File: config.mk
export PLATFORM = asap7
export DESIGN_NAME = mem_interface_flat
export DESIGN_NICKNAME = d
export VERILOG_FILES = /design/src/rtl/mem_interface_pkg.sv /design/src/rtl/mem_interface_if.sv /design/src/rtl/mem_interface_load_extend.sv /design/src/rtl/mem_interface.sv /design/src/flat_wrapper.sv
export SDC_FILE = /design/constraint.sdc
export NUM_CORES = 1
export LEC_CHECK = 0
export BUFFER_PORTS_ARGS = -buffer_cell BUFx4_ASAP7_75t_R
export CAP_MARGIN = 20
export CORE_MARGIN = 1
export CORE_UTILIZATION = 40
export CORNER = BC
export CTS_BUF_LIST = BUFx16f_ASAP7_75t_R
export DETAILED_ROUTE_END_ITERATION = 12
export SLEW_MARGIN = 20
export SYNTH_ARGS = -nofsm -noshare
export SYNTH_HDL_FRONTEND = slang
export SYNTH_SLANG_ARGS = --single-unit
File: constraint.sdc
# times in ps, capacitances in fF
create_clock -name main_clk -period 560 [get_ports main_clk]
set_clock_uncertainty 20 [all_clocks]
set_input_delay 140 -clock main_clk [delete_from_list [all_inputs] [get_ports main_clk]]
set_output_delay 140 -clock main_clk [all_outputs]
set_load 5 [all_outputs]
File: src/rtl/mem_interface_pkg.sv
// Shared encodings and helpers for the byte-serial memory interface.
// Latency: none (constants and pure functions only).
// Backpressure: not applicable.
package mem_defs;

    // Request size encodings
    localparam logic [1:0] SIZE_BYTE    = 2'b00;
    localparam logic [1:0] SIZE_HALF    = 2'b01;
    localparam logic [1:0] SIZE_WORD    = 2'b10;
    localparam logic [1:0] SIZE_ILLEGAL = 2'b11;

    // Direction encodings
    localparam logic RW_READ  = 1'b1;
    localparam logic RW_WRITE = 1'b0;

    // Sequencer state encodings
    localparam logic [1:0] ST_IDLE   = 2'd0;
    localparam logic [1:0] ST_WRITE  = 2'd1;
    localparam logic [1:0] ST_READ   = 2'd2;
    localparam logic [1:0] ST_FINISH = 2'd3;

    // Request attributes kept for the whole sequence
    typedef struct packed {
        logic [1:0] size;
        logic       sign_ext;
    } req_t;

    // Number of RAM bytes touched by a request of the given size
    function automatic logic [2:0] size_bytes(input logic [1:0] size);
        logic [2:0] n;
        case (size)
            SIZE_BYTE: n = 3'd1;
            SIZE_HALF: n = 3'd2;
            default:   n = 3'd4;
        endcase
        return n;
    endfunction

    // Illegal size or misaligned base address
    function automatic logic req_illegal(input logic [1:0] size, input logic [1:0] addr_lo);
        return (size == SIZE_ILLEGAL) ||
               ((size == SIZE_HALF) && addr_lo[0]) ||
               ((size == SIZE_WORD) && (addr_lo != 2'b00));
    endfunction

endpackage

File: src/rtl/mem_interface_if.sv
// Control-unit side of the memory interface: request fields plus MOV/MFC handshake.
// Latency: none (wires only).
// Backpressure: busy high means further mov strobes are ignored.
interface mem_interface_if #(
    parameter int ADDR_W = 9,
    parameter int DATA_W = 32
);
    logic              mov;
    logic              rw;
    logic [1:0]        size;
    logic              sign_ext;
    logic [ADDR_W-1:0] addr;
    logic [DATA_W-1:0] wdata;
    logic [DATA_W-1:0] rdata;
    logic              mfc;
    logic              err;
    logic              busy;

    // Control unit drives the request and observes completion
    modport master (
        output mov, rw, size, sign_ext, addr, wdata,
        input  rdata, mfc, err, busy
    );

    // Memory interface consumes the request and reports completion
    modport slave (
        input  mov, rw, size, sign_ext, addr, wdata,
        output rdata, mfc, err, busy
    );
endinterface

File: src/rtl/mem_interface_load_extend.sv
// Zero/sign extension of an assembled big-endian load to the full word.
// Latency: combinational.
// Backpressure: none.
module load_extend
    import mem_defs::*;
#(
    parameter int DATA_W = 32
) (
    input  logic [DATA_W-1:0] asm_dat,
    input  logic [1:0]        size,
    input  logic              sign_ext,
    output logic [DATA_W-1:0] ext_dat
);

    // Replicate bit 7 or bit 15 when sign extension is requested; words pass through
    always_comb begin
        ext_dat = asm_dat;
        case (size)
            SIZE_BYTE: ext_dat = {{(DATA_W-8){sign_ext & asm_dat[7]}}, asm_dat[7:0]};
            SIZE_HALF: ext_dat = {{(DATA_W-16){sign_ext & asm_dat[15]}}, asm_dat[15:0]};
            default:   ext_dat = asm_dat;
        endcase
    end

endmodule

File: src/rtl/mem_interface.sv
// Splits byte/half/word loads and stores into single-byte RAM accesses, MSB first.
// Latency: store N, load N+1, rejected request 1 edge(s) from acceptance to mfc.
// Backpressure: one request at a time; mov ignored unless idle, busy flags the sequence.
module mem_interface
    import mem_defs::*;
#(
    parameter int ADDR_W = 9,
    parameter int DATA_W = 32
) (
    input  logic              main_clk,
    input  logic              reset,
    mem_interface_if.slave    bus,
    output logic [ADDR_W-1:0] ram_addr,
    output logic              ram_we,
    output logic [7:0]        ram_wdata,
    input  logic [7:0]        ram_rdata
);

    logic [1:0]        state_q,     state_d;
    logic [2:0]        k_q,         k_d;
    logic [ADDR_W-1:0] base_q,      base_d;
    req_t              req_q,       req_d;
    logic              err_pend_q,  err_pend_d;
    logic [DATA_W-9:0] wsh_q,       wsh_d;
    logic [DATA_W-9:0] asm_q,       asm_d;
    logic [DATA_W-1:0] rdata_q,     rdata_d;
    logic              mfc_q,       mfc_d;
    logic              err_q,       err_d;
    logic              busy_q,      busy_d;
    logic [ADDR_W-1:0] ram_addr_q,  ram_addr_d;
    logic              ram_we_q,    ram_we_d;
    logic [7:0]        ram_wdata_q, ram_wdata_d;

    logic [2:0]        n_bytes;
    logic [2:0]        k_inc;
    logic [ADDR_W-1:0] next_addr;
    logic [DATA_W-1:0] wdata_aligned;
    logic [DATA_W-1:0] asm_shift;
    logic [DATA_W-1:0] load_ext;
    logic              req_bad;

    assign n_bytes   = size_bytes(req_q.size);
    assign k_inc     = k_q + 3'd1;
    assign next_addr = base_q + {{(ADDR_W-3){1'b0}}, k_inc};
    assign asm_shift = {asm_q, ram_rdata};
    assign req_bad   = req_illegal(bus.size, bus.addr[1:0]);

    // Left-justify the used store bytes so the first byte out is always the top byte
    always_comb begin
        wdata_aligned = bus.wdata;
        case (bus.size)
            SIZE_BYTE: wdata_aligned = {bus.wdata[7:0],  {(DATA_W-8){1'b0}}};
            SIZE_HALF: wdata_aligned = {bus.wdata[15:0], {(DATA_W-16){1'b0}}};
            default:   wdata_aligned = bus.wdata;
        endcase
    end

    load_extend #(.DATA_W(DATA_W)) u_load_extend (
        .asm_dat  (asm_shift),
        .size     (req_q.size),
        .sign_ext (req_q.sign_ext),
        .ext_dat  (load_ext)
    );

    // Sequencer: accept, walk the bytes, then hold a single mfc cycle
    always_comb begin
        state_d     = state_q;
        k_d         = k_q;
        base_d      = base_q;
        req_d       = req_q;
        err_pend_d  = err_pend_q;
        wsh_d       = wsh_q;
        asm_d       = asm_q;
        rdata_d     = rdata_q;
        mfc_d       = 1'b0;
        err_d       = err_q;
        busy_d      = busy_q;
        ram_addr_d  = ram_addr_q;
        ram_we_d    = 1'b0;
        ram_wdata_d = ram_wdata_q;

        case (state_q)
            ST_IDLE: begin
                if (bus.mov) begin
                    req_d.size     = bus.size;
                    req_d.sign_ext = bus.sign_ext;
                    base_d         = bus.addr;
                    k_d            = 3'd0;
                    asm_d          = '0;
                    busy_d         = 1'b1;
                    err_pend_d     = req_bad;
                    state_d        = (bus.rw == RW_READ) ? ST_READ : ST_WRITE;
                    // Rejected requests never drive the RAM
                    if (!req_bad) begin
                        ram_addr_d = bus.addr;
                        if (bus.rw == RW_WRITE) begin
                            ram_we_d    = 1'b1;
                            ram_wdata_d = wdata_aligned[DATA_W-1 -: 8];
                            wsh_d       = wdata_aligned[DATA_W-9:0];
                        end
                    end
                end
            end

            ST_WRITE: begin
                if (err_pend_q || (k_q == n_bytes - 3'd1)) begin
                    state_d = ST_FINISH;
                    mfc_d   = 1'b1;
                    err_d   = err_pend_q;
                    busy_d  = 1'b0;
                end else begin
                    k_d         = k_inc;
                    ram_addr_d  = next_addr;
                    ram_we_d    = 1'b1;
                    ram_wdata_d = wsh_q[DATA_W-9 -: 8];
                    wsh_d       = {wsh_q[DATA_W-17:0], 8'h00};
                end
            end

            ST_READ: begin
                if (err_pend_q) begin
                    state_d = ST_FINISH;
                    mfc_d   = 1'b1;
                    err_d   = 1'b1;
                    busy_d  = 1'b0;
                end else begin
                    // Byte for address k-1 arrives one cycle after that address
                    if (k_q != 3'd0) begin
                        asm_d = asm_shift[DATA_W-9:0];
                    end
                    if (k_q == n_bytes) begin
                        rdata_d = load_ext;
                        state_d = ST_FINISH;
                        mfc_d   = 1'b1;
                        err_d   = 1'b0;
                        busy_d  = 1'b0;
                    end else begin
                        k_d = k_inc;
                        if (k_inc < n_bytes) begin
                            ram_addr_d = next_addr;
                        end
                    end
                end
            end

            ST_FINISH: begin
                state_d = ST_IDLE;
            end

            default: begin
                state_d = ST_IDLE;
            end
        endcase
    end

    // State and output registers with asynchronous clear
    always_ff @(posedge main_clk or posedge reset) begin
        if (reset) begin
            state_q     <= ST_IDLE;
            k_q         <= 3'd0;
            base_q      <= '0;
            req_q       <= '0;
            err_pend_q  <= 1'b0;
            wsh_q       <= '0;
            asm_q       <= '0;
            rdata_q     <= '0;
            mfc_q       <= 1'b0;
            err_q       <= 1'b0;
            busy_q      <= 1'b0;
            ram_addr_q  <= '0;
            ram_we_q    <= 1'b0;
            ram_wdata_q <= 8'h00;
        end else begin
            state_q     <= state_d;
            k_q         <= k_d;
            base_q      <= base_d;
            req_q       <= req_d;
            err_pend_q  <= err_pend_d;
            wsh_q       <= wsh_d;
            asm_q       <= asm_d;
            rdata_q     <= rdata_d;
            mfc_q       <= mfc_d;
            err_q       <= err_d;
            busy_q      <= busy_d;
            ram_addr_q  <= ram_addr_d;
            ram_we_q    <= ram_we_d;
            ram_wdata_q <= ram_wdata_d;
        end
    end

    assign bus.rdata = rdata_q;
    assign bus.mfc   = mfc_q;
    assign bus.err   = err_q;
    assign bus.busy  = busy_q;
    assign ram_addr  = ram_addr_q;
    assign ram_we    = ram_we_q;
    assign ram_wdata = ram_wdata_q;

endmodule

File: src/flat_wrapper.sv
// flat-port wrapper written by rule: the top's interface ports become plain ports
module mem_interface_flat import mem_defs::*;
#(
    parameter int ADDR_W = 9,
    parameter int DATA_W = 32
)
  (main_clk, reset, ram_addr, ram_we, ram_wdata, ram_rdata, bus_mov, bus_rw, bus_size, bus_sign_ext, bus_addr, bus_wdata, bus_rdata, bus_mfc, bus_err, bus_busy);
  mem_interface_if #(.ADDR_W(ADDR_W), .DATA_W(DATA_W)) bus_i ();
  input  logic main_clk;
  input  logic reset;
  output logic [ADDR_W-1:0] ram_addr;
  output logic ram_we;
  output logic [7:0] ram_wdata;
  input  logic [7:0] ram_rdata;
  input wire logic [$bits(bus_i.mov)-1:0] bus_mov;
  input wire logic [$bits(bus_i.rw)-1:0] bus_rw;
  input wire logic [$bits(bus_i.size)-1:0] bus_size;
  input wire logic [$bits(bus_i.sign_ext)-1:0] bus_sign_ext;
  input wire logic [$bits(bus_i.addr)-1:0] bus_addr;
  input wire logic [$bits(bus_i.wdata)-1:0] bus_wdata;
  output wire logic [$bits(bus_i.rdata)-1:0] bus_rdata;
  output wire logic [$bits(bus_i.mfc)-1:0] bus_mfc;
  output wire logic [$bits(bus_i.err)-1:0] bus_err;
  output wire logic [$bits(bus_i.busy)-1:0] bus_busy;
  assign bus_i.mov = bus_mov;
  assign bus_i.rw = bus_rw;
  assign bus_i.size = bus_size;
  assign bus_i.sign_ext = bus_sign_ext;
  assign bus_i.addr = bus_addr;
  assign bus_i.wdata = bus_wdata;
  assign bus_rdata = bus_i.rdata;
  assign bus_mfc = bus_i.mfc;
  assign bus_err = bus_i.err;
  assign bus_busy = bus_i.busy;
  mem_interface #(.ADDR_W(ADDR_W), .DATA_W(DATA_W)) u_core (.main_clk(main_clk), .reset(reset), .bus(bus_i), .ram_addr(ram_addr), .ram_we(ram_we), .ram_wdata(ram_wdata), .ram_rdata(ram_rdata));
endmodule
File: asap7_excerpts/config.mk
# Some lines of asap7/config.mk
# The design's config.mk overrides what is set with ?=.
export DONT_USE_CELLS          = *x1p*_ASAP7* *xp*_ASAP7*
export DONT_USE_CELLS          += SDF* ICG*
export IO_PLACER_H             ?= M4
export IO_PLACER_V             ?= M5
export PLACE_DENSITY ?= 0.60
export MIN_ROUTING_LAYER       ?= M2
export MIN_CLK_ROUTING_LAYER   ?= M4
export MAX_ROUTING_LAYER       ?= M7
File: asap7_excerpts/tech.lef
# Some lines of asap7/lef/asap7_tech_1x_201209.lef
LAYER M2
  TYPE ROUTING ;
  DIRECTION HORIZONTAL ;
  WIDTH 0.018 ;
  PITCH 0.045 0.036 ;
END M2
LAYER M3
  TYPE ROUTING ;
  DIRECTION VERTICAL ;
  PITCH 0.036 ;
  WIDTH 0.018 ;
END M3
LAYER M4
  TYPE ROUTING ;
  DIRECTION HORIZONTAL ;
  PITCH 0.048 ;
  WIDTH 0.024 ;
END M4
LAYER M5
  TYPE ROUTING ;
  DIRECTION VERTICAL ;
  PITCH 0.048 ;
  WIDTH 0.024 ;
END M5
LAYER M6
  TYPE ROUTING ;
  DIRECTION HORIZONTAL ;
  PITCH 0.064 ;
  WIDTH 0.032 ;
END M6
LAYER M7
  TYPE ROUTING ;
  DIRECTION VERTICAL ;
  PITCH 0.064 ;
  WIDTH 0.032 ;
  TYPE ROUTING ;
  DIRECTION VERTICAL ;
END M7
# Some lines of asap7/lef/asap7sc7p5t_28_R_1x_220121a.lef
SITE asap7sc7p5t
  CLASS CORE ;
  SIZE 0.054 BY 0.270 ;
END asap7sc7p5t
File: asap7_excerpts/setRC.tcl
# Some lines of asap7/setRC.tcl
# Resistance in kohm and capacitance in fF, per um of wire. Final timing uses extracted values instead.
set_layer_rc -layer M2 -resistance 4.62311E-02 -capacitance 1.84542E-01
set_layer_rc -layer M3 -resistance 3.63251E-02 -capacitance 1.53955E-01
set_layer_rc -layer M4 -resistance 2.03083E-02 -capacitance 1.89434E-01
set_layer_rc -layer M5 -resistance 1.93005E-02 -capacitance 1.71593E-01
set_layer_rc -layer M6 -resistance 1.18619E-02 -capacitance 1.76146E-01
set_layer_rc -layer M7 -resistance 1.25311E-02 -capacitance 1.47030E-01
set_wire_rc -signal -resistance 3.23151E-02 -capacitance 1.73323E-01
set_wire_rc -clock -resistance 5.13971E-02 -capacitance 1.44549E-01
File: asap7_excerpts/cells.lib
/* Excerpt of the cell library that the flow read, with its values unchanged. It holds, for a
   selection of cell families, the type with the most total area after synthesis. It also covers
   part of the worst setup path after layout. Delay tables are given for some arcs of that path, cut
   to the rows and columns near its slews and loads. Of an arc's conditions, only those that set its
   delay on the path are kept. Further tables are examples, with their first few index points only.
   Units and nominal conditions, the same in each file, are given once. Other cells, attributes and
   tables are omitted. */
/* asap7/lib/NLDM/asap7sc7p5t_AO_RVT_FF_nldm_211120.lib.gz */
library (asap7sc7p5t_AO_RVT_FF_nldm_211120) {
  delay_model : table_lookup;
  capacitive_load_unit (1,ff);
  leakage_power_unit : "1pW";
  time_unit : "1ps";
  voltage_unit : "1V";
  nom_temperature : 0;
  nom_voltage : 0.77;
  operating_conditions (PVT_0P77V_0C) {
    process : 1;
    temperature : 0;
    voltage : 0.77;
  }
  lu_table_template (delay_template_7x7_x1) {
    variable_1 : input_net_transition;
    variable_2 : total_output_net_capacitance;
  }
  cell (AO21x1_ASAP7_75t_R) {
    area : 0.08748;
    leakage_power () {
      value : 82.0151;
    }
    pin (Y) {
      direction : output;
      function : "(A1 * A2) + (B)";
      max_capacitance : 46.08;
    }
    pin (A1) {
      direction : input;
      capacitance : 0.620008;
      rise_capacitance : 0.620008;
      fall_capacitance : 0.611597;
    }
    pin (A2) {
      direction : input;
      capacitance : 0.634173;
      rise_capacitance : 0.634173;
      fall_capacitance : 0.634001;
    }
    pin (B) {
      direction : input;
      capacitance : 0.634463;
      rise_capacitance : 0.626818;
      fall_capacitance : 0.634463;
    }
  }
  cell (AOI21x1_ASAP7_75t_R) {
    area : 0.11664;
    pin (Y) {
      direction : output;
      function : "(!A1 * !B) + (!A2 * !B)";
      max_capacitance : 23.04;
      timing () {
        related_pin : "A1";
        timing_sense : negative_unate;
        timing_type : combinational;
        cell_rise (delay_template_7x7_x1) {
          index_1 ("5, 10, 20");
          index_2 ("0.72, 1.44");
          values ( \
            "7.00437, 8.97875", \
            "8.06032, 10.0689", \
            "9.52115, 11.8893" \
          );
        }
      }
    }
    pin (A1) {
      direction : input;
      capacitance : 1.23979;
      rise_capacitance : 1.22328;
      fall_capacitance : 1.23979;
    }
    pin (A2) {
      direction : input;
      capacitance : 1.08977;
      rise_capacitance : 1.08884;
      fall_capacitance : 1.08977;
    }
    pin (B) {
      direction : input;
      capacitance : 1.24162;
      rise_capacitance : 1.24162;
      fall_capacitance : 1.23913;
    }
  }
}
/* asap7/lib/NLDM/asap7sc7p5t_INVBUF_RVT_FF_nldm_220122.lib.gz */
library (asap7sc7p5t_INVBUF_RVT_FF_nldm_211120) {
  lu_table_template (delay_template_7x7_x1) {
    variable_1 : input_net_transition;
    variable_2 : total_output_net_capacitance;
  }
  cell (BUFx3_ASAP7_75t_R) {
    area : 0.08748;
    pin (Y) {
      direction : output;
      function : "A";
      max_capacitance : 92.16;
      timing () {
        related_pin : "A";
        timing_sense : positive_unate;
        timing_type : combinational;
        cell_rise (delay_template_7x7_x1) {
          index_1 ("10, 20, 40");
          index_2 ("23.04, 46.08, 92.16");
          values ( \
            "33.2555, 53.6453, 94.3518", \
            "35.9459, 56.3511, 97.0527", \
            "39.6587, 60.0748, 100.767" \
          );
        }
      }
    }
    pin (A) {
      direction : input;
      capacitance : 0.693513;
      rise_capacitance : 0.693366;
      fall_capacitance : 0.693513;
    }
  }
  cell (INVx1_ASAP7_75t_R) {
    area : 0.04374;
    pin (Y) {
      direction : output;
      function : "!A";
      max_capacitance : 46.08;
      timing () {
        related_pin : "A";
        timing_sense : negative_unate;
        timing_type : combinational;
        cell_fall (delay_template_7x7_x1) {
          index_1 ("10, 20");
          index_2 ("0.72, 1.44");
          values ( \
            "5.91043, 7.93671", \
            "7.4414, 10.1602" \
          );
        }
      }
    }
    pin (A) {
      direction : input;
      capacitance : 0.683716;
      rise_capacitance : 0.683678;
      fall_capacitance : 0.683716;
    }
  }
}
/* asap7/lib/NLDM/asap7sc7p5t_OA_RVT_FF_nldm_211120.lib.gz */
library (asap7sc7p5t_OA_RVT_FF_nldm_211120) {
  lu_table_template (delay_template_7x7_x1) {
    variable_1 : input_net_transition;
    variable_2 : total_output_net_capacitance;
  }
  cell (OA211x2_ASAP7_75t_R) {
    area : 0.11664;
    leakage_power () {
      value : 109.87;
    }
    pin (Y) {
      direction : output;
      function : "(A1 * B * C) + (A2 * B * C)";
      max_capacitance : 92.16;
      timing () {
        related_pin : "B";
        timing_sense : positive_unate;
        timing_type : combinational;
        when : "(A1 * A2 * C)";
        cell_fall (delay_template_7x7_x1) {
          index_1 ("40, 80, 160");
          index_2 ("1.44, 2.88");
          values ( \
            "37.2423, 40.0897", \
            "48.6831, 51.7503", \
            "65.2794, 68.6959" \
          );
        }
      }
    }
    pin (A1) {
      direction : input;
      capacitance : 0.541166;
      rise_capacitance : 0.536639;
      fall_capacitance : 0.541166;
    }
    pin (A2) {
      direction : input;
      capacitance : 0.570419;
      rise_capacitance : 0.570067;
      fall_capacitance : 0.570419;
    }
    pin (B) {
      direction : input;
      capacitance : 0.437017;
      rise_capacitance : 0.437017;
      fall_capacitance : 0.430291;
    }
    pin (C) {
      direction : input;
      capacitance : 0.447261;
      rise_capacitance : 0.447261;
      fall_capacitance : 0.439142;
    }
  }
}
/* asap7/lib/NLDM/asap7sc7p5t_SIMPLE_RVT_FF_nldm_211120.lib.gz */
library (asap7sc7p5t_SIMPLE_RVT_FF_nldm_250407) {
  lu_table_template (delay_template_7x7) {
    variable_1 : input_net_transition;
    variable_2 : total_output_net_capacitance;
  }
  cell (AND2x2_ASAP7_75t_R) {
    area : 0.08748;
    pin (Y) {
      direction : output;
      function : "(A * B)";
      max_capacitance : 92.16;
      timing () {
        related_pin : "A";
        timing_sense : positive_unate;
        timing_type : combinational;
        cell_rise (delay_template_7x7) {
          index_1 ("5, 10");
          index_2 ("1.44, 2.88, 5.76");
          values ( \
            "14.6598, 17.17, 21.5001", \
            "15.6383, 18.1461, 22.4705" \
          );
        }
      }
    }
    pin (A) {
      direction : input;
      capacitance : 0.565527;
      rise_capacitance : 0.565527;
      fall_capacitance : 0.554236;
    }
    pin (B) {
      direction : input;
      capacitance : 0.577011;
      rise_capacitance : 0.576139;
      fall_capacitance : 0.577011;
    }
  }
}
/* asap7/lib/NLDM/asap7sc7p5t_SEQ_RVT_FF_nldm_220123.lib */
library (asap7sc7p5t_SEQ_RVT_FF_nldm_220123) {
  power_lut_template (passive_power_template_7x1) {
    variable_1 : input_transition_time;
  }
  cell (DFFASRHQNx1_ASAP7_75t_R) {
    area : 0.37908;
    leakage_power () {
      value : 190.671;
    }
    pin (QN) {
      direction : output;
      function : "IQN";
      max_capacitance : 46.08;
    }
    pin (CLK) {
      direction : input;
      capacitance : 0.503152;
      rise_capacitance : 0.503152;
      fall_capacitance : 0.502958;
      internal_power () {
        when : "(!D * !RESETN * !SETN * !QN)";
        rise_power (passive_power_template_7x1) {
          index_1 ("5, 10, 20");
          values ( \
            "0.3345, 0.32966, 0.324972" \
          );
        }
      }
    }
    pin (D) {
      direction : input;
      capacitance : 0.623429;
      rise_capacitance : 0.623429;
      fall_capacitance : 0.620511;
    }
    pin (RESETN) {
      direction : input;
      capacitance : 0.802909;
      rise_capacitance : 0.802909;
      fall_capacitance : 0.800303;
    }
    pin (SETN) {
      direction : input;
      capacitance : 1.16446;
      rise_capacitance : 1.16211;
      fall_capacitance : 1.16446;
    }
    ff (IQN,IQNN) {
      clear : "!SETN";
      clocked_on : "CLK";
      next_state : "!D";
      preset : "!RESETN";
    }
  }
}
== Word-level counts from Yosys, hierarchy flattened ==
Index checks and enable logic that the tools add are counted.

* Word-level logic and storage cells: 116
* Output and inout port bits: 53
* Bits in registers: 119
* Input bits: 56

* Bitwise operators: 3
* Muxes and demuxes: 52
* Reductions and logical operators: 23
* Eq/ne operators: 19
* Add/subtract/negate cells: 3
* Magnitude comparators: 1

{| class="wikitable"
|+ Operators with widths
! cell !! count
|-
| 24-bit 2-to-1 mux || 7
|-
| 32-bit case mux with 2 select lines || 2
|-
| 24-bit case mux with 2 select lines || 2
|-
| 9-bit 2-to-1 mux || 6
|-
| 8-bit 2-to-1 mux || 4
|-
| 9-bit case mux with 3 select lines || 1
|-
| 8-bit case mux with 2 select lines || 1
|-
| 1-bit 2-to-1 mux || 13
|-
| 3-bit 2-to-1 mux || 4
|-
| 2-bit inequality test, second input constant || 6
|-
| 2-bit 2-to-1 mux || 5
|-
| 5-bit AND reduction || 2
|-
| 9-bit by 3-bit adder with 9-bit output || 1
|-
| 3-bit case mux with 3 select lines || 1
|-
| 3-bit AND reduction || 3
|-
| 2-bit == test, second input constant || 4
|-
| 2-bit case mux with 4 select lines || 1
|-
| 4-bit AND reduction || 2
|-
| 2-bit nonzero test || 4
|-
| 7-bit AND reduction || 1
|-
| 2-bit by 1-bit == test with 1-bit output, second input constant || 3
|-
| 3-bit == test || 2
|-
| 2-bit logical NOT || 3
|-
| 2-bit by 1-bit inequality test with 1-bit output, second input constant || 3
|-
| other kinds (13) || 20
|}

== Depth between registers and ports, before layout ==
* Depth after elaboration: 7
* Depth in mapped cells: 13
* Depth with buffers taken out: 12

== Hierarchy ==
A second synthesis with hierarchy kept.

* Cell total of the unflattened synthesis: 678
* Area, all modules: 94.653 µm²

{| class="wikitable"
|+ By module, submodules not included
! module !! area each (µm²) !! instances !! cells each !! sequential area each (µm²)
|-
| mem_interface || 90.163 || 1 || 636 || 45.111
|-
| load_extend || 4.491 || 1 || 42 || 0.000
|}

== Worst setup path after synthesis ==
No wires, ideal clock.

* Kind: input to register
* From: in bus_size[0]
* To: reg u_core.ram_addr_q[1] (netlist: u_core.ram_addr[1])
* Data required time: 525.3 ps
* Path buffers: 1
* Stages: 6
* Setup slack: 233.3 ps
* Library setup time: 14.7 ps
* Data arrival time: 292.0 ps
* Path through: BUFx2 AO21x1 AND2x2 AOI211x1 NAND2x2 OA21x2

* Word-level cells in the longest chain between the ends: 6
* Elaborated cells on any way between the ends: 9
* Those cells by class: eq/ne: 4; reduce/logical: 5

{| class="wikitable"
|+ RTL lines
! what !! line !! text
|-
| from (decl) || flat_wrapper.sv:17 || <nowiki>input wire logic [$bits(bus_i.size)-1:0] bus_size;</nowiki>
|-
| 2-bit by 1-bit == test with 1-bit output || mem_interface_pkg.sv:42 || <nowiki>((size == SIZE_HALF) && addr_lo[0]) ||</nowiki>
|-
| 1-bit logical AND || mem_interface_pkg.sv:42 ||
|-
| 1-bit logical OR || mem_interface_pkg.sv:41 || <nowiki>return (size == SIZE_ILLEGAL) ||</nowiki>
|-
| 1-bit logical OR * || mem_interface_pkg.sv:42 ||
|-
| 2-bit inequality test (no line) * || n/a ||
|-
| 7-bit AND reduction (no line) * || n/a ||
|-
| to (signal assigned) || mem_interface.sv:185 || <nowiki>ram_addr_q <= ram_addr_d;</nowiki>
|-
| to (decl) || mem_interface.sv:30 || <nowiki>logic [ADDR_W-1:0] ram_addr_q, ram_addr_d;</nowiki>
|}

Mark *: on every way between the ends. The rest lies on a longest branch, timed or not.
A chain may end at the register's enable or synchronous reset.

== Final worst setup path ==
* From: in bus_size[1]
* To: reg u_core.ram_wdata_q[7] (netlist: u_core.ram_wdata[7])

* Word-level cells in the longest chain between the ends: 6
* Elaborated cells on any way between the ends: 15
* Those cells by class: eq/ne: 4; mux: 5; reduce/logical: 6

{| class="wikitable"
|+ RTL lines
! what !! line !! text
|-
| 2-bit by 1-bit == test with 1-bit output / 2-bit logical NOT (equally long branches) || mem_interface_pkg.sv:42, mem_interface.sv:51 ||
|-
| 32-bit case mux with 2 select lines / 1-bit logical AND (equally long branches) || mem_interface.sv:51, mem_interface_pkg.sv:42 ||
|-
| 8-bit 2-to-1 mux / 1-bit logical OR (equally long branches) || mem_interface.sv:96, mem_interface_pkg.sv:41 ||
|-
| 8-bit 2-to-1 mux / 1-bit logical OR (equally long branches) || mem_interface.sv:94, mem_interface_pkg.sv:42 ||
|-
| 8-bit 2-to-1 mux / 2-bit inequality test (equally long branches) || n/a ||
|-
| 8-bit case mux with 2 select lines / 5-bit AND reduction (equally long branches) || n/a ||
|-
| to (signal assigned) || mem_interface.sv:187 || <nowiki>ram_wdata_q <= ram_wdata_d;</nowiki>
|-
| to (decl) || mem_interface.sv:32 || <nowiki>logic [7:0] ram_wdata_q, ram_wdata_d;</nowiki>
|}

Several ways; a longest one is shown, not always the timed one. The select of a mux whose other input is x is not followed.

== The excerpt's cells in the synthesized netlist ==
{| class="wikitable"
|+ Instances and area
! cell type !! count !! total area (µm²)
|-
| DFFASRHQNx1 || 119 || 45.111
|-
| AO21x1 || 68 || 5.949
|-
| OA211x2 || 51 || 5.949
|-
| INVx1 || 116 || 5.074
|-
| AOI21x1 || 29 || 3.383
|-
| AND2x2 || 13 || 1.137
|-
| BUFx3 || 6 || 0.525
|-
| other types (28) || 252 || 25.632
|-
| all cells || 654 || 92.758
|}

== Slew, load and delay along the final worst setup path ==
With extracted wires. A load is pins plus wire; the timer also models wire resistance, so a delay can differ from the table's value at that load.

* Kind: input to register
* Input arrival: 140.0 ps

{| class="wikitable"
|+ Arcs
! cell type !! arc !! edges !! wire delay to the input (ps) !! input slew (ps) !! fanout !! output load (fF) !! cell delay (ps) !! arrival at the output (ps)
|-
| BUFx4 || A -> Y || rise -> rise || 0.1 || 0.2 || 35 || 26.11 || 28.2 || 168.2
|-
| AO21x1 || B -> Y || rise -> rise || 12.3 || 60.9 || 1 || 0.61 || 18.3 || 198.8
|-
| AND2x2 || A -> Y || rise -> rise || 0.0 || 7.6 || 3 || 2.54 || 17.0 || 215.9
|-
| INVx1 || A -> Y || rise -> fall || 0.1 || 11.7 || 1 || 1.31 || 7.9 || 223.8
|-
| AOI21x1 || A1 -> Y || fall -> rise || 0.1 || 9.6 || 1 || 0.76 || 8.1 || 232.0
|-
| BUFx3 || A -> Y || rise -> rise || 0.1 || 11.4 || 33 || 30.64 || 36.6 || 268.6
|-
| INVx3 || A -> Y || rise -> fall || 3.9 || 71.0 || 33 || 21.43 || 35.9 || 308.4
|-
| OA211x2 || B -> Y || fall -> fall || 3.1 || 57.7 || 1 || 1.31 || 42.0 || 353.5
|-
| AOI21x1 || B -> Y || fall -> rise || 0.1 || 13.4 || 1 || 0.76 || 10.0 || 363.6
|}

* Data arrival time: 363.6 ps
* Data required time: 566.5 ps
* Setup slack: 202.9 ps

==> results by group <==
Yosys
  – Mapped cell area: approximately 93 um^2
  – Flops & latches, synth: around 120
  – Synth cell types: 35
  – Post-Syn Instances: 654
  – Avg Cell Area, Syn: 0.142 um^2
  – Yosys warns: 1
  – Sequential share of the synthesized area: 0.486

Place
  – Detailed placer's ending HPWL: between 1000 and 1500 um
  – Post-DP Area: 110 um^2
  – GP Congestion: between 0.5 and 0.6
  – Pre-CTS worst setup slack: ~160 ps
  – PortBufs: about 110
  – Placed Cells: 955

Timing
  – Final Max Slew Viols: 0
  – Final WS setup: 203 ps
  – Tcrit/Tclk final: 0.638
  – Slew margin rel.: 0.300
  – Slew @ Worst Pin: 224 ps
  – Final hold vios: 0
  – Upper clock frequency limit: roughly 2.8 GHz
  – Final setup viols: 0
  – Minimum clock period: ~360 ps
  – Final hold slack: ~17 ps
  – RSZ-0062 raised after global routing: false
  – Sum of negative setup slack: 0 ps

GRT
  – Vias in the first global route: 6443
  – Final global-route overflow total: 0
  – Largest net degree at the start of global routing: 38
  – Total GRT Usage: 0.0834
  – First-pass GRT wire length: 3220 um

Critical path
  – Worst reg2reg path endpoint: u_core.bus.rdata[14]
  – Worst-path cell chain: BUFx4 > AO21x1 > AND2x2 > INVx1 > AOI21x1 > BUFx3 > INVx3 > OA211x2 > AOI21x1
  – Worst r2r src: u_core.k_q[0]
  – Reg2Reg Depth: 6
  – Worst-path maximum fanout: 35
  – Crit-path slowest cell: OA211x2
  – Crit. End Element: flip-flop
  – Crit-path most repeated cell: AOI21x1
  – R2R Setup Slk: around 210 ps
  – Max stage delay on crit path: 42 ps
  – Crit path kind: in -> reg
  – Critical path arrival: 364 ps
  – Crit path from: bus_size[1]
  – Crit start category: primary input
  – Req. time, crit path: around 570 ps
  – Crit path capture: u_core.ram_wdata[7]

Floorplanning
  – Row cnt: 56
  – I/O pins: roughly 110
  – Initial core utilization: 0.404
  – Die Y: about 17 um
  – Core area: roughly 230 um^2
  – Die Span X: approximately 17 um
  – Die ar.: just under 300 um^2

Routing
  – Drt initial violations: about 210
  – Drt pass-1 iters: 4
  – DR top layer: M5
  – WL M2: around 770 um
  – Via count: roughly 6700
  – M3 wire length: between 900 and 1000 um
  – DR DRC count: 0
  – Vias per cell: just under 7
  – M4 routed WL: roughly 160 um
  – Detailed Route WL: roughly 2000 um
  – Wire per inst: 2.03 um
  – Routed Antenna Nets: 0

Power and ir drop
  – Worst VDD drop: around 5400 uV
  – PD cells: between 15000 and 20000 nW/um^2
  – Pwr Total: 2.05 mW
  – Leakage: just under 60 nW

Job
  – # Max-Cap Violations: 0

Clock network
  – Clock latency on the worst-skew pair: 49 ps
  – Reg clk slew, reported paths: 8 ps
  – Clock Sinks: approximately 120
  – CTS root buffer: BUFx16f
  – CTS tree: built
  – Postcts setup bufs: 0
  – Htree depth: 4
  – Cts hold-fix bufs: 0
  – Total CTS buffers: 17
  – Post-cts sizing count: 0
  – Clock Path Buffers: 2

Worst hold path
  – Hold Crit Class: reg -> reg

Layout
  – Post-route insts no fill: about 990
  – Layout cell share with drive strength beyond 1: 0.323
  – Post-layout util: 0.506
  – Antenna cell count: 0
  – Layout Nets: between 900 and 1000
  – Post-route cell area: roughly 120 um^2
  – Layout area overhead: 25.1%

Outcome
  – Status: finished clean
[cell type report]
cell class              count  area (um^2)
repair buffers            113         12.0
tie cells                 119         5.21
flip-flops and latches    119         45.1
clock inverters            14        0.904
fillers                  1220          113
multi-input cells         373         38.8
well taps                 112         3.27
inverters                 119         5.31
clock buffers              17         5.45
[synth_stat cells (all sizes together)]
cell | count | share of area
OR2 | 14 | 0.013
AO21 | 68 | 0.064
XOR2 | 4 | 0.0071
AO221 | 16 | 0.025
AO31 | 1 | 0.0025
FA | 2 | 0.0044
AOI21 | 29 | 0.036
BUF | 42 | 0.038
AND4 | 10 | 0.011
OR3 | 34 | 0.032
AND3 | 19 | 0.018
OAI21 | 21 | 0.026
OA211 | 51 | 0.064
INV | 119 | 0.057
NAND2 | 24 | 0.024
XNOR2 | 5 | 0.0086
AOI211 | 1 | 0.0019
OA22 | 1 | 0.0016
OR4 | 2 | 0.0022
TIEHI | 1 | 0.00047
OR5 | 1 | 0.0013
AO32 | 1 | 0.0013
OA21 | 46 | 0.051
AND2 | 13 | 0.012
NOR2 | 9 | 0.0085
DFFASRHQN | 119 | 0.49
OAI22 | 1 | 0.0016
[worst min path at each step]
| stage | to | startpoint | cells past startpoint |
|---|---|---|---|
| after floorplan | u_core.asm_q[17] | u_core.asm_q[17] | 1 |
| after global placement | u_core.asm_q[23] | u_core.asm_q[23] | 1 |
| after detailed placement | u_core.asm_q[22] | u_core.asm_q[22] | 1 |
| after CTS | u_core.asm_q[22] | u_core.asm_q[22] | 1 |
| after global routing | u_core.asm_q[22] | u_core.asm_q[22] | 1 |
| final | u_core.asm_q[22] | u_core.asm_q[22] | 1 |
[layer usage]
| metal | global-route usage | up-vias |
|---|---|---|
| M7 | 0 | - |
| M3 | 0.162 | 364 |
| M1 | - | 2507 |
| M5 | 0.0304 | 0 |
| M4 | 0.0242 | 84 |
| M2 | 0.194 | 3741 |
| M6 | 0 | 0 |
[sequential cells by signal, indices dropped and copies added (netlist names)]
register and flops:
u_core.bus.rdata 32, u_core.bus.busy 1, u_core.err_pend_q 1, u_core.bus.mfc 1
u_core.state_q 2, u_core.ram_wdata 8, u_core.ram_addr 9, u_core.wsh_q 24
u_core.req_q 3, u_core.ram_we 1, u_core.base_q 9, u_core.bus.err 1
u_core.k_q 3, u_core.asm_q 24
[power breakdown]
group,internal (mW),switching (mW),leakage [nW]
logic,0.471,0.526,40.0
registers,0.494,0.113,13.6
clock network,0.286,0.157,6.10
[cells by family (layout without fill, tap and decap cells)]
| kind of cell | after synthesis | after routing | synth area share |
|---|---|---|---|
| AO/OA/AOI/OAI | 236 | 236 | 0.276 |
| AND/OR/NAND/NOR | 126 | 126 | 0.122 |
| other | 1 | 119 | 0.000472 |
| adder cells (fa/ha/maj) | 2 | 2 | 0.00440 |
| XOR/XNOR | 9 | 9 | 0.0157 |
| buffers and inverters | 161 | 263 | 0.0949 |
| flip-flops | 119 | 119 | 0.486 |
[critical path: cells and delay by family]
family	cells	cell delay, ps
AND/OR/NAND/NOR	1	17
buffers and inverters	4	108
AO/OA/AOI/OAI	4	78
[cell usage in the layout (no fill, tap or decap), types with 2 or more instances in the layout]
| master | netlist | layout |
|---|---|---|
| AND2x2 | 13 | 13 |
| AND3x1 | 19 | 19 |
| AND4x1 | 9 | 9 |
| AO21x1 | 68 | 68 |
| AO221x1 | 16 | 16 |
| AOI21x1 | 29 | 29 |
| BUFx16f | 0 | 19 |
| BUFx3 | 6 | 2 |
| BUFx4 | 0 | 108 |
| DFFASRHQNx1 | 119 | 119 |
| FAx1 | 2 | 2 |
| INVx1 | 116 | 118 |
| INVx2 | 1 | 7 |
| INVx3 | 2 | 5 |
| INVx4 | 0 | 2 |
| NAND2x1 | 22 | 22 |
| NAND2x2 | 2 | 2 |
| NOR2x1 | 9 | 9 |
| OA211x2 | 51 | 51 |
| OA21x2 | 46 | 46 |
| OAI21x1 | 21 | 21 |
| OR2x2 | 14 | 14 |
| OR3x1 | 34 | 34 |
| OR4x1 | 2 | 2 |
| TIEHIx1 | 1 | 119 |
| XNOR2x2 | 5 | 5 |
| XOR2x2 | 3 | 3 |
(Power assumes the default switching activity.)
